## config.mk

```make
export PLATFORM = ihp-sg13g2
export DESIGN_NAME = mul_sequencer
export DESIGN_NICKNAME = d
export VERILOG_FILES = /design/src/rtl/mul_sequencer.sv
export SDC_FILE = /design/constraint.sdc
export NUM_CORES = 1
export LEC_CHECK = 0
export BUFFER_PORTS_ARGS = -buffer_cell sg13g2_buf_2
export CAP_MARGIN = 40
export CORE_ASPECT_RATIO = 1.25
export CORE_UTILIZATION = 49
export CTS_BUF_LIST = sg13g2_buf_8
export CTS_CLUSTER_SIZE = 8
export DETAILED_ROUTE_END_ITERATION = 12
export PLACE_DENSITY = 0.79
export SETUP_SLACK_MARGIN = 0.4
export SLEW_MARGIN = 20
export SYNTH_ARGS = -nofsm -noshare
export SYNTH_HDL_FRONTEND = slang
export SYNTH_SLANG_ARGS = --single-unit
export TNS_END_PERCENT = 30
```

## constraint.sdc

```tcl
create_clock -name clk -period 2.6 [get_ports clk]
set_clock_uncertainty 0.2 [all_clocks]
set_input_delay 0.26 -clock clk [delete_from_list [all_inputs] [get_ports clk]]
set_output_delay 0.26 -clock clk [all_outputs]
set_load 0.05 [all_outputs]
```

## src/rtl/mul_sequencer.sv

```systemverilog
// Iterative shift-add multiplier for the EX-stage multiply path.
// Holds the pipeline stall while running and presents a registered 2*WIDTH product with a one-cycle done pulse.
module mul_sequencer #(
    parameter int WIDTH = 32
) (
    input  logic             clk,
    input  logic             reset,
    input  logic             start,
    input  logic             sign,
    input  logic [WIDTH-1:0] op_a,
    input  logic [WIDTH-1:0] op_b,
    input  logic             flush,
    output logic             stall,
    output logic             busy,
    output logic             done,
    output logic [WIDTH-1:0] result_lo,
    output logic [WIDTH-1:0] result_hi
);

    localparam int CNT_W = $clog2(WIDTH) + 1;
    localparam logic [CNT_W-1:0] LAST_STEP = CNT_W'(WIDTH - 1);

    localparam logic [1:0] S_IDLE = 2'd0;
    localparam logic [1:0] S_RUN  = 2'd1;
    localparam logic [1:0] S_FIX  = 2'd2;
    localparam logic [1:0] S_DONE = 2'd3;

    logic [1:0]         state;
    logic [1:0]         state_nxt;
    logic               neg;
    logic [2*WIDTH-1:0] mcand;
    logic [WIDTH-1:0]   mplier;
    logic [2*WIDTH-1:0] acc;
    logic [2*WIDTH-1:0] acc_fixed;
    logic [CNT_W-1:0]   cnt;
    logic               accept;

    // Signed operands are reduced to magnitudes; the most negative value maps onto itself,
    // which is exactly its unsigned magnitude.
    function automatic logic [WIDTH-1:0] mag(input logic [WIDTH-1:0] v, input logic s);
        return (s && v[WIDTH-1]) ? -v : v;
    endfunction

    assign accept    = (state == S_IDLE) && start && !flush;
    assign acc_fixed = neg ? -acc : acc;

    assign stall = accept || (state == S_RUN) || (state == S_FIX);
    assign busy  = (state != S_IDLE);
    assign done  = (state == S_DONE) && !flush;

    // NOTE: every variable assigned in always_comb gets a default first, so no latch is inferred.
    always_comb begin
        state_nxt = state;
        if (flush) begin
            state_nxt = S_IDLE;
        end else begin
            case (state)
                S_IDLE:  if (start) state_nxt = S_RUN;
                S_RUN:   if (cnt == LAST_STEP) state_nxt = S_FIX;
                S_FIX:   state_nxt = S_DONE;
                // start is still high for the same instruction here, so it must not restart.
                S_DONE:  state_nxt = S_IDLE;
                default: state_nxt = S_IDLE;
            endcase
        end
    end

    // NOTE: sequential state uses non-blocking assignments so all registers update from pre-edge values.
    always_ff @(posedge clk or negedge reset) begin
        if (!reset) begin
            state <= S_IDLE;
        end else begin
            state <= state_nxt;
        end
    end

    // NOTE: all datapath registers are plain flops, so they are all reset to a defined zero.
    always_ff @(posedge clk or negedge reset) begin
        if (!reset) begin
            neg       <= 1'b0;
            mcand     <= '0;
            mplier    <= '0;
            acc       <= '0;
            cnt       <= '0;
            result_hi <= '0;
            result_lo <= '0;
        end else if (!flush) begin
            case (state)
                S_IDLE: begin
                    if (start) begin
                        neg    <= sign & (op_a[WIDTH-1] ^ op_b[WIDTH-1]);
                        mcand  <= {{WIDTH{1'b0}}, mag(op_a, sign)};
                        mplier <= mag(op_b, sign);
                        acc    <= '0;
                        cnt    <= '0;
                    end
                end
                S_RUN: begin
                    if (mplier[0]) begin
                        acc <= acc + mcand;
                    end
                    mcand  <= mcand << 1;
                    mplier <= mplier >> 1;
                    cnt    <= cnt + CNT_W'(1);
                end
                S_FIX: begin
                    acc       <= acc_fixed;
                    result_hi <= acc_fixed[2*WIDTH-1:WIDTH];
                    result_lo <= acc_fixed[WIDTH-1:0];
                end
                default: ;
            endcase
        end
    end

endmodule

```

==> results of run 1 <==
[cell usage in the layout, fill, tap and decap left out, types with 20 or more instances in the layout]
cell type  count
nand4_1       20
buf_2        203
nor2_1       149
nor2_2        21
nor3_1        56
a22oi_1       74
or2_1         28
xnor2_1      129
a21oi_1      102
buf_8         52
xor2_1       102
a21oi_2       31
nand3_1       40
nor3_2        20
a21o_1       126
o21ai_1      254
dfrbpq_1     218
a221oi_1      83
inv_1        153
nand2_1      165
nand2b_1      37
and2_1        26
buf_1        513
[critical path, delay by kind of cell, from the launching register on]
family / cells / cell delay [ns]
and+or+nand+nor: 3 / 0.24
buffers and inverters: 27 / 1.93
AOI/OAI and AO/OA: 4 / 0.32
DFF: 1 / 0.20
xor gates and xnor gates: 1 / 0.10
[registers in the layout, summed over array words and instances (netlist names)]
name and cells:
result_lo 32, result_hi 32, state 2, mplier 32, acc 64, cnt 6, neg 1, mcand 64
[cell type report]
cell class / count / area (sq um) / area share
Clock buffer: 41 / 967 / 0.0267
Timing Repair Buffer: 740 / 6110 / 0.169
Sequential cell: 233 / 11400 / 0.316
Multi-Input combinational cell: 1567 / 16800 / 0.465
Inverter: 154 / 842 / 0.0232
Clock inverter: 2 / 23.6 / 0.000651
[report_power, final]
group          internal, mW  switching [mW]
registers              5.50           0.301
clock network          1.17           0.943
logic                  1.46            2.01
[kinds of logic after synthesis]
| group | share of synthesized area |
|---|---|
| compound gates | 0.231 |
| xor+xnor | 0.109 |
| simple gates | 0.185 |
| buf+inv | 0.0995 |
| mux | 0.00646 |
| flops | 0.369 |
[metrics by stage]
stage	area, sq um	util	hold slack (ns)	setup slack, ns
after detailed placement	33600	0.544	0.0755	-0.200
after global placement	33600	0.544	0.0709	-0.128
after global routing	36200	0.586	0.00616	-0.710
final	36200	0.586	0.0258	-0.515
after floorplan	30900	-	0.0723	-0.117
after CTS	35700	0.577	0.00646	-0.136
[worst max path at each step]
stage               slack (ns)       to  cells after the start
floorplan                -0.12  acc[63]                     20
global placement         -0.13  acc[33]                     19
detailed placement       -0.20  acc[33]                     18
CTS                      -0.14  acc[63]                     18
global route             -0.71   acc[3]                     35
finish                   -0.51   acc[3]                     35
[repair_timing]
item / 4_1_cts / 5_1_grt
setup buffers: 75 / 25
endpoints found under the setup margin: 109 / 126
pin swaps: 163 / 164
endpoints found under the hold margin: 4 / 0
gates resized for setup: 77 / 82
hold buffers: 5 / 0
cloned: 0 / 0
[metal layers]
metal	track usage	vias to the layer above	routed length, microns
Metal3	0.164	921	29800
Metal1	-	8737	-
Metal2	0.286	7928	35400
Metal4	0.0140	12	6540
Metal5	0	-	53
==> run summary, run 1 <==
status -> finished, violations left
violated checks -> negative setup slack
layout cell share with drive strength beyond 1 -> 0.143
Fmax -> 321 MHz
DRC -> 0
first-pass GRT wire length -> 111000 microns
Commonest cells post-synth -> 254 x o21ai_1, 244 x buf_1, 233 x dfrbpq_1, 178 x nand2_1, 170 x nor2_1
Final Hold Viols -> 0
vias per inst -> 6.43
Post-Syn Instances -> 2236
TritonCTS Buffers -> 39
Die X -> 260 microns
pin count of the biggest net entering global routing -> 9
required time worst endpoint -> 2.54 ns
Num Clock Sinks -> 233
Initial Util -> 0.500
FP Rows -> 73
top_reg_cell synth -> dfrbpq_1
FILL cells -> 3281
die height -> 316 microns
worst r2r src -> acc[1]
routed wire length -> 71800 microns
maximum vdd drop -> 6070 uV
ratio of final minimum period to clock period -> 1.20
most common cell in the synthesized netlist -> o21ai_1
yosys warns -> 1
dominant cell type by area after synthesis -> dfrbpq_1
Synth top area share -> 0.369
Core Area -> 61900 sq um
leakage power -> 1820 nW
input/output buffers -> 135
R2R setup slack -> -0.51 ns
syn avg cell area -> 13.8 sq um
RSZ-0062 raised after global routing -> true
arrival time worst endpoint -> 3.06 ns
GRT overflow -> 0
DR vias -> 17598
Total Power -> 11.4 mW
crit-path max cell delay -> 0.20 ns
htree depth -> 3
max-fanout violation count -> 0
routability cong. -> 0.543
area of the die -> 82000 sq um
crit path launch type -> flop
RR Endpoint -> acc[3]
Worst Setup End Kind -> flop
Critical-path top delay cell -> dfrbpq_2
crit path from -> acc[1]
clock root cell -> buf_8
fin crit period -> 3.11 ns
Area Overhead vs Synth -> 17.2%
initial drt markers -> 1344
FF-to-FF path depth -> 35
Distinct cells, synth -> 36
placed cells -> 2589
Max-cap violations -> 0
crit path kind -> flop to flop
Power Dens Cells -> 314 nW/um^2
DR pass1 iterations -> 5
post-route setup slack -> -0.515 ns
clock tree from TritonCTS -> done
final setup violating endpoints -> 43
detailed placement HPWL -> 55300 microns
Max transition margin -> 0.766
Clk pin slew, worst setup/hold paths -> 0.03 ns
initial antenna violation count -> 0
number of global-route vias before repair -> 16889
Critical Path Fanout Max -> 3
GRT Util Overall -> 0.112
ant diodes -> 0
fin nets -> 2804
worst slew pin tran -> 0.586 ns
setup TNS -> -6.48 ns
n_taps -> 0
worst skew pair latency -> 0.29 ns
final std cells w/o fill -> 2737
register bit total from synthesis -> 233
HP Class -> primary input to async pin
post-synthesis net count -> 2305
crit-path most repeated cell -> buf_1
num ports -> 136
Max Root-Sink Buffers -> 3
synth top area cells -> dfrbpq_1 37%, o21ai_1 7.5%, xnor2_1 6.1%
ANT nets after route -> 0
Synth Cell Area -> 30900 sq um
wire length per cell -> 26.2 microns
post-synthesis sequential area ratio -> 0.369
fin. max-slew vios -> 0
(Power assumes the default switching activity.)
==> inputs of run 2 (changes only) <==
- MAX_ROUTING_LAYER: default -> Metal4
==> run summary, run 2 (synthesis gave the netlist of run 1 again) <==
R2R setup slack -> -0.52 ns (about the same)
Worst Setup End Kind -> flop
Initial Util -> 0.500 (unchanged)
ratio of final minimum period to clock period -> 1.20 (about the same)
ANT nets after route -> 0 (unchanged)
crit-path most repeated cell -> buf_1
clock tree from TritonCTS -> done
violated checks -> negative setup slack
final hold slack -> 0.0256 ns (-0.000182 ns)
Largest regs -> acc (64), mcand (64)
fin nets -> 2804 (unchanged)
pin count of the biggest net entering global routing -> 9 (unchanged)
input/output buffers -> 135 (unchanged)
post-route setup slack -> -0.515 ns (-0.000630 ns)
Critical Path Fanout Max -> 3 (unchanged)
DRC -> 0 (unchanged)
final std cells w/o fill -> 2737 (unchanged)
maximum vdd drop -> 6090 uV (+0.23%)
num ports -> 136 (unchanged)
required time worst endpoint -> 2.55 ns (about the same)
Util after Layout -> 0.586 (unchanged)
Core Area -> 61900 sq um (unchanged)
HP Class -> primary input to async pin
Total Power -> 11.4 mW (about the same)
leakage power -> 1820 nW (unchanged)
fin. max-slew vios -> 0 (unchanged)
GRT Util Overall -> 0.155 (+0.0434)
status -> finished, violations left
Critical-path top delay cell -> dfrbpq_2
Final Hold Viols -> 0 (unchanged)
number of global-route vias before repair -> 16986 (+0.57%)
ant diodes -> 0 (unchanged)
worst skew pair latency -> 0.29 ns (about the same)
Max Root-Sink Buffers -> 3 (unchanged)
layout cell share with drive strength beyond 1 -> 0.143 (unchanged)
RR Endpoint -> acc[3]
placed cells -> 2589 (unchanged)
fin crit period -> 3.12 ns (+0.000630 ns)
TritonCTS Buffers -> 39 (unchanged)
RSZ-0062 raised after global routing -> true
Num Clock Sinks -> 233 (unchanged)
crit-path max cell delay -> 0.19 ns (about the same)
Clk pin slew, worst setup/hold paths -> 0.04 ns (about the same)
Max transition margin -> 0.770 (+0.00412)
crit path kind -> flop to flop
initial drt markers -> 1428 (+6.3%)
most frequent cells in the layout -> 513 x buf_1, 254 x o21ai_1, 218 x dfrbpq_1, 203 x buf_2, 165 x nand2_1
Max-cap violations -> 0 (unchanged)
vias per inst -> 6.47 (+0.61%)
dpl ws -> -0.200 ns (unchanged)
crit path to -> acc[3]
FF-to-FF path depth -> 35 (unchanged)
wire length per cell -> 26.2 microns (-0.20%)
DR vias -> 17705 (+0.61%)
first-pass GRT wire length -> 112000 microns (+0.18%)
htree depth -> 3 (unchanged)
leading cell type in the layout, fill and taps excluded -> buf_1
max-fanout violation count -> 0 (unchanged)
routed wire length -> 71600 microns (-0.20%)
Fmax -> 321 MHz (about the same)
worst slew pin tran -> 0.576 ns (-0.0103 ns)
Die X -> 260 microns (unchanged)
crit path launch type -> flop
routability cong. -> 0.678 (+25%)
worst r2r src -> acc[1]
FP Rows -> 73 (unchanged)
Area Overhead vs Synth -> 17.2% (unchanged)
detailed placement HPWL -> 55300 microns (unchanged)
crit path from -> acc[1]
n_taps -> 0 (unchanged)
area of the die -> 82000 sq um (unchanged)
GRT overflow -> 0 (unchanged)
final setup violating endpoints -> 43 (unchanged)
initial antenna violation count -> 0 (unchanged)
die height -> 316 microns (unchanged)
arrival time worst endpoint -> 3.06 ns (about the same)
clock root cell -> buf_8
Power Dens Cells -> 315 nW/um^2 (about the same)
DR pass1 iterations -> 5 (unchanged)
run 2: cell counts in the layout (fill, tap and decap cells not counted):
No cell type changed its count.
run 2: worst min-delay path by stage:
| stage | startpoint | to | slack (ns) | cells past startpoint |
|---|---|---|---|---|
| floorplan | cnt[3] | cnt[3] | 0.07 | 1 |
| global placement | result_hi[13] | result_hi[13] | 0.07 | 2 |
| detailed placement | result_hi[21] | result_hi[21] | 0.08 | 2 |
| CTS | reset | mcand[28] | 0.006 | 1 |
| global route | reset | mcand[28] | 0.007 | 1 |
| finish | reset | mcand[28] | 0.03 | 1 |
run 2: layout make-up:
class                      count  area (sq um)
clock buffer                  41           967
clock inverter                 2          23.6
fill                        3281         25600
inverter                     154           842
multi-input combinational   1567         16800
sequential                   233         11400
timing repair buffer         740          6110
run 2: power by group:
part / internal, mW / switching (mW) / total, mW
clock network: 1.17 / 0.948 / 2.12
logic: 1.46 / 2.01 / 3.47
registers: 5.50 / 0.304 / 5.80
total: 8.13 / 3.26 / 11.4
run 2: critical path, delay by kind of cell (launching register included):
kind | cells | cell delay, ns
flops | 1 | 0.19
simple gates | 3 | 0.24
compound gates | 4 | 0.32
buf+inv | 27 | 1.93
xor+xnor | 1 | 0.10
run 2: repair_timing:
| item | in CTS | in global routing |
|---|---|---|
| resized for setup | 77 | 82 |
| pin swaps | 163 | 164 |
| endpoints found under the setup margin | 109 | 126 |
| setup buffers | 75 | 25 |
| endpoints found under the hold margin | 4 | 0 |
| gates cloned | 0 | 0 |
| hold buffers | 5 | 0 |
run 2: stage by stage:
stage	setup TNS [ns]	instance area, sq um
after CTS	-1.58	35700
after global placement	-0.713	33600
after global routing	-15.84	36200
final	-6.60	36200
after detailed placement	-3.61	33600
after floorplan	-0.747	30900
run 2: metal layers:
metal,vias up,wire length [microns],track usage
Metal3,976,29800,0.163
Metal4,0,6710,0.0148
Metal2,7986,35100,0.286
Metal5,-,0,-
Metal1,8743,-,-
==> inputs of run 3 (changes only) <==
- CORE_MARGIN: default -> 22
==> run summary, run 3 (synthesis gave the netlist of run 1 again) <==
fin. max-slew vios -> 0 (unchanged)
pin count of the biggest net entering global routing -> 9 (unchanged)
initial antenna violation count -> 0 (unchanged)
HP Class -> primary input to flop
Power Dens Cells -> 314 nW/um^2 (-0.21%)
fin nets -> 2818 (+0.50%)
FP Rows -> 74 (+1.4%)
Final Hold Viols -> 0 (unchanged)
Core Area -> 62700 sq um (+1.4%)
most frequent cells in the layout -> 544 x buf_1, 254 x o21ai_1, 216 x dfrbpq_1, 193 x buf_2, 169 x nand2_1
Area Overhead vs Synth -> 16.7%
violated checks -> negative setup slack
FILL cells -> 3417 (+4.1%)
status -> finished, violations left
routability cong. -> 0.671 (-1.1%)
Initial Util -> 0.493 (-0.00675)
ANT nets after route -> 0 (unchanged)
die height -> 325 microns (+2.9%)
htree depth -> 3 (unchanged)
clock root cell -> buf_8
leakage power -> 1870 nW (+2.7%)
TritonCTS Buffers -> 39 (unchanged)
Fmax -> 357 MHz (+11%)
Max transition margin -> 0.783 (+0.0126)
Critical Path Fanout Max -> 3 (unchanged)
maximum vdd drop -> 9990 uV (+64%)
worst skew pair latency -> 0.29 ns (about the same)
DR vias -> 18029 (+1.8%)
Max Root-Sink Buffers -> 3 (unchanged)
final setup violating endpoints -> 29 (-33%)
final hold slack -> 0.0578 ns (+0.0323 ns)
ant diodes -> 0 (unchanged)
post-route setup slack -> -0.203 ns (+0.312 ns)
n_taps -> 0 (unchanged)
crit path kind -> flop to flop
fin crit period -> 2.80 ns (-0.312 ns)
GRT Util Overall -> 0.147 (-0.00883)
ratio of final minimum period to clock period -> 1.08 (-0.120)
required time worst endpoint -> 2.56 ns (about the same)
detailed placement HPWL -> 56800 microns (+2.8%)
worst slew pin tran -> 0.544 ns (-0.0317 ns)
setup TNS -> -3.23 ns (+3.37 ns)
Clk pin slew, worst setup/hold paths -> 0.03 ns (about the same)
DRC -> 0 (unchanged)
layout cell share with drive strength beyond 1 -> 0.128 (-0.0145)
Largest regs -> acc (64), mcand (64)
Total Power -> 11.3 mW (-0.64%)
area of the die -> 87200 sq um (+6.4%)
clock tree from TritonCTS -> done
GRT overflow -> 0 (unchanged)
Worst Setup End Kind -> flop
initial drt markers -> 1497 (+4.8%)
Num Clock Sinks -> 233 (unchanged)
Max-cap violations -> 0 (unchanged)
num ports -> 136 (unchanged)
RSZ-0062 raised after global routing -> true
Util after Layout -> 0.575 (-0.0104)
max-fanout violation count -> 0 (unchanged)
input/output buffers -> 135 (unchanged)
DR pass1 iterations -> 5 (unchanged)
wire length per cell -> 26.7 microns (+2.1%)
arrival time worst endpoint -> 2.77 ns (-0.29 ns)
first-pass GRT wire length -> 112000 microns (+0.14%)
crit path launch type -> flop
routed wire length -> 73500 microns (+2.6%)
leading cell type in the layout, fill and taps excluded -> buf_1
vias per inst -> 6.55 (+1.3%)
number of global-route vias before repair -> 16649 (-2.0%)
Die X -> 269 microns (+3.5%)
[run 3: cell types whose count changed in the layout (fill, tap and decap cells not counted), sizes merged]
| cell | previous run | this run |
|---|---|---|
| buf | 776 | 788 |
| dlygate4sd3 | 5 | 7 |
[run 3: routing by layer]
metal / wire (microns) / GRT usage
Metal5: 0 / -
Metal4: 7500 / 0.00713
Metal3: 28500 / 0.147
Metal2: 37600 / 0.285
[run 3: area by class of cell]
class | count | area, sq um | share of cell area
Sequential cell | 233 | 11400 | 0.317
Timing Repair Buffer | 754 | 6060 | 0.168
Clock inverter | 2 | 23.6 | 0.000654
Inverter | 154 | 838 | 0.0232
Multi-Input combinational cell | 1567 | 16700 | 0.464
Clock buffer | 41 | 967 | 0.0268
[run 3: worst paths after layout]
check	startpoint	endpoint	slack [ns]	cells past startpoint
setup / recovery	mcand[10]	acc[31]	-0.20	21
hold / removal	op_a[0]	mcand[0]	0.06	4
setup reg to reg	mcand[10]	acc[31]	-0.20	21
hold reg to reg	result_hi[20]	result_hi[20]	0.08	2
max in group asynchronous	reset	result_hi[23]	0.98	6
min in group asynchronous	reset	mcand[16]	0.35	2
[run 3: stage by stage]
stage / cell area [sq um] / setup slack (ns) / instances
finish: 36100 / -0.203 / 2751
global placement: 33800 / -0.229 / 2606
global route: 36100 / -0.311 / 2751
CTS: 35500 / -0.126 / 2696
floorplan: 30900 / -0.117 / 2236
detailed placement: 33800 / -0.244 / 2606
[run 3: power breakdown]
part | internal, mW | switching, mW | total, mW
clock network | 1.17 | 0.971 | 2.14
registers | 5.50 | 0.284 | 5.78
logic | 1.42 | 1.97 | 3.39
total | 8.09 | 3.23 | 11.3
[run 3: what timing repair did]
action	CTS	global route
pin swaps	129	124
hold buffers	7	0
hold endpoints to repair	7	0
endpoints found under the setup margin	107	117
setup buffers	40	55
resized for setup	60	52
[run 3: worst max-delay path: stages, from the launching register on]
cell and delay, ns:
dfrbpq_1 0.20, xor2_1 0.17, buf_1 0.12, nand2_2 0.07, nor4_2 0.16, o21ai_1 0.09
a221oi_1 0.16, buf_2 0.13, nand4_1 0.08, and4_1 0.11, nand3b_1 0.12, o21ai_1 0.10
a22oi_1 0.14, o21ai_1 0.19, buf_1 0.12, buf_1 0.07, buf_1 0.07, xnor2_1 0.07
a21oi_1 0.11, nand2_1 0.08, a22oi_1 0.08, inv_1 0.04
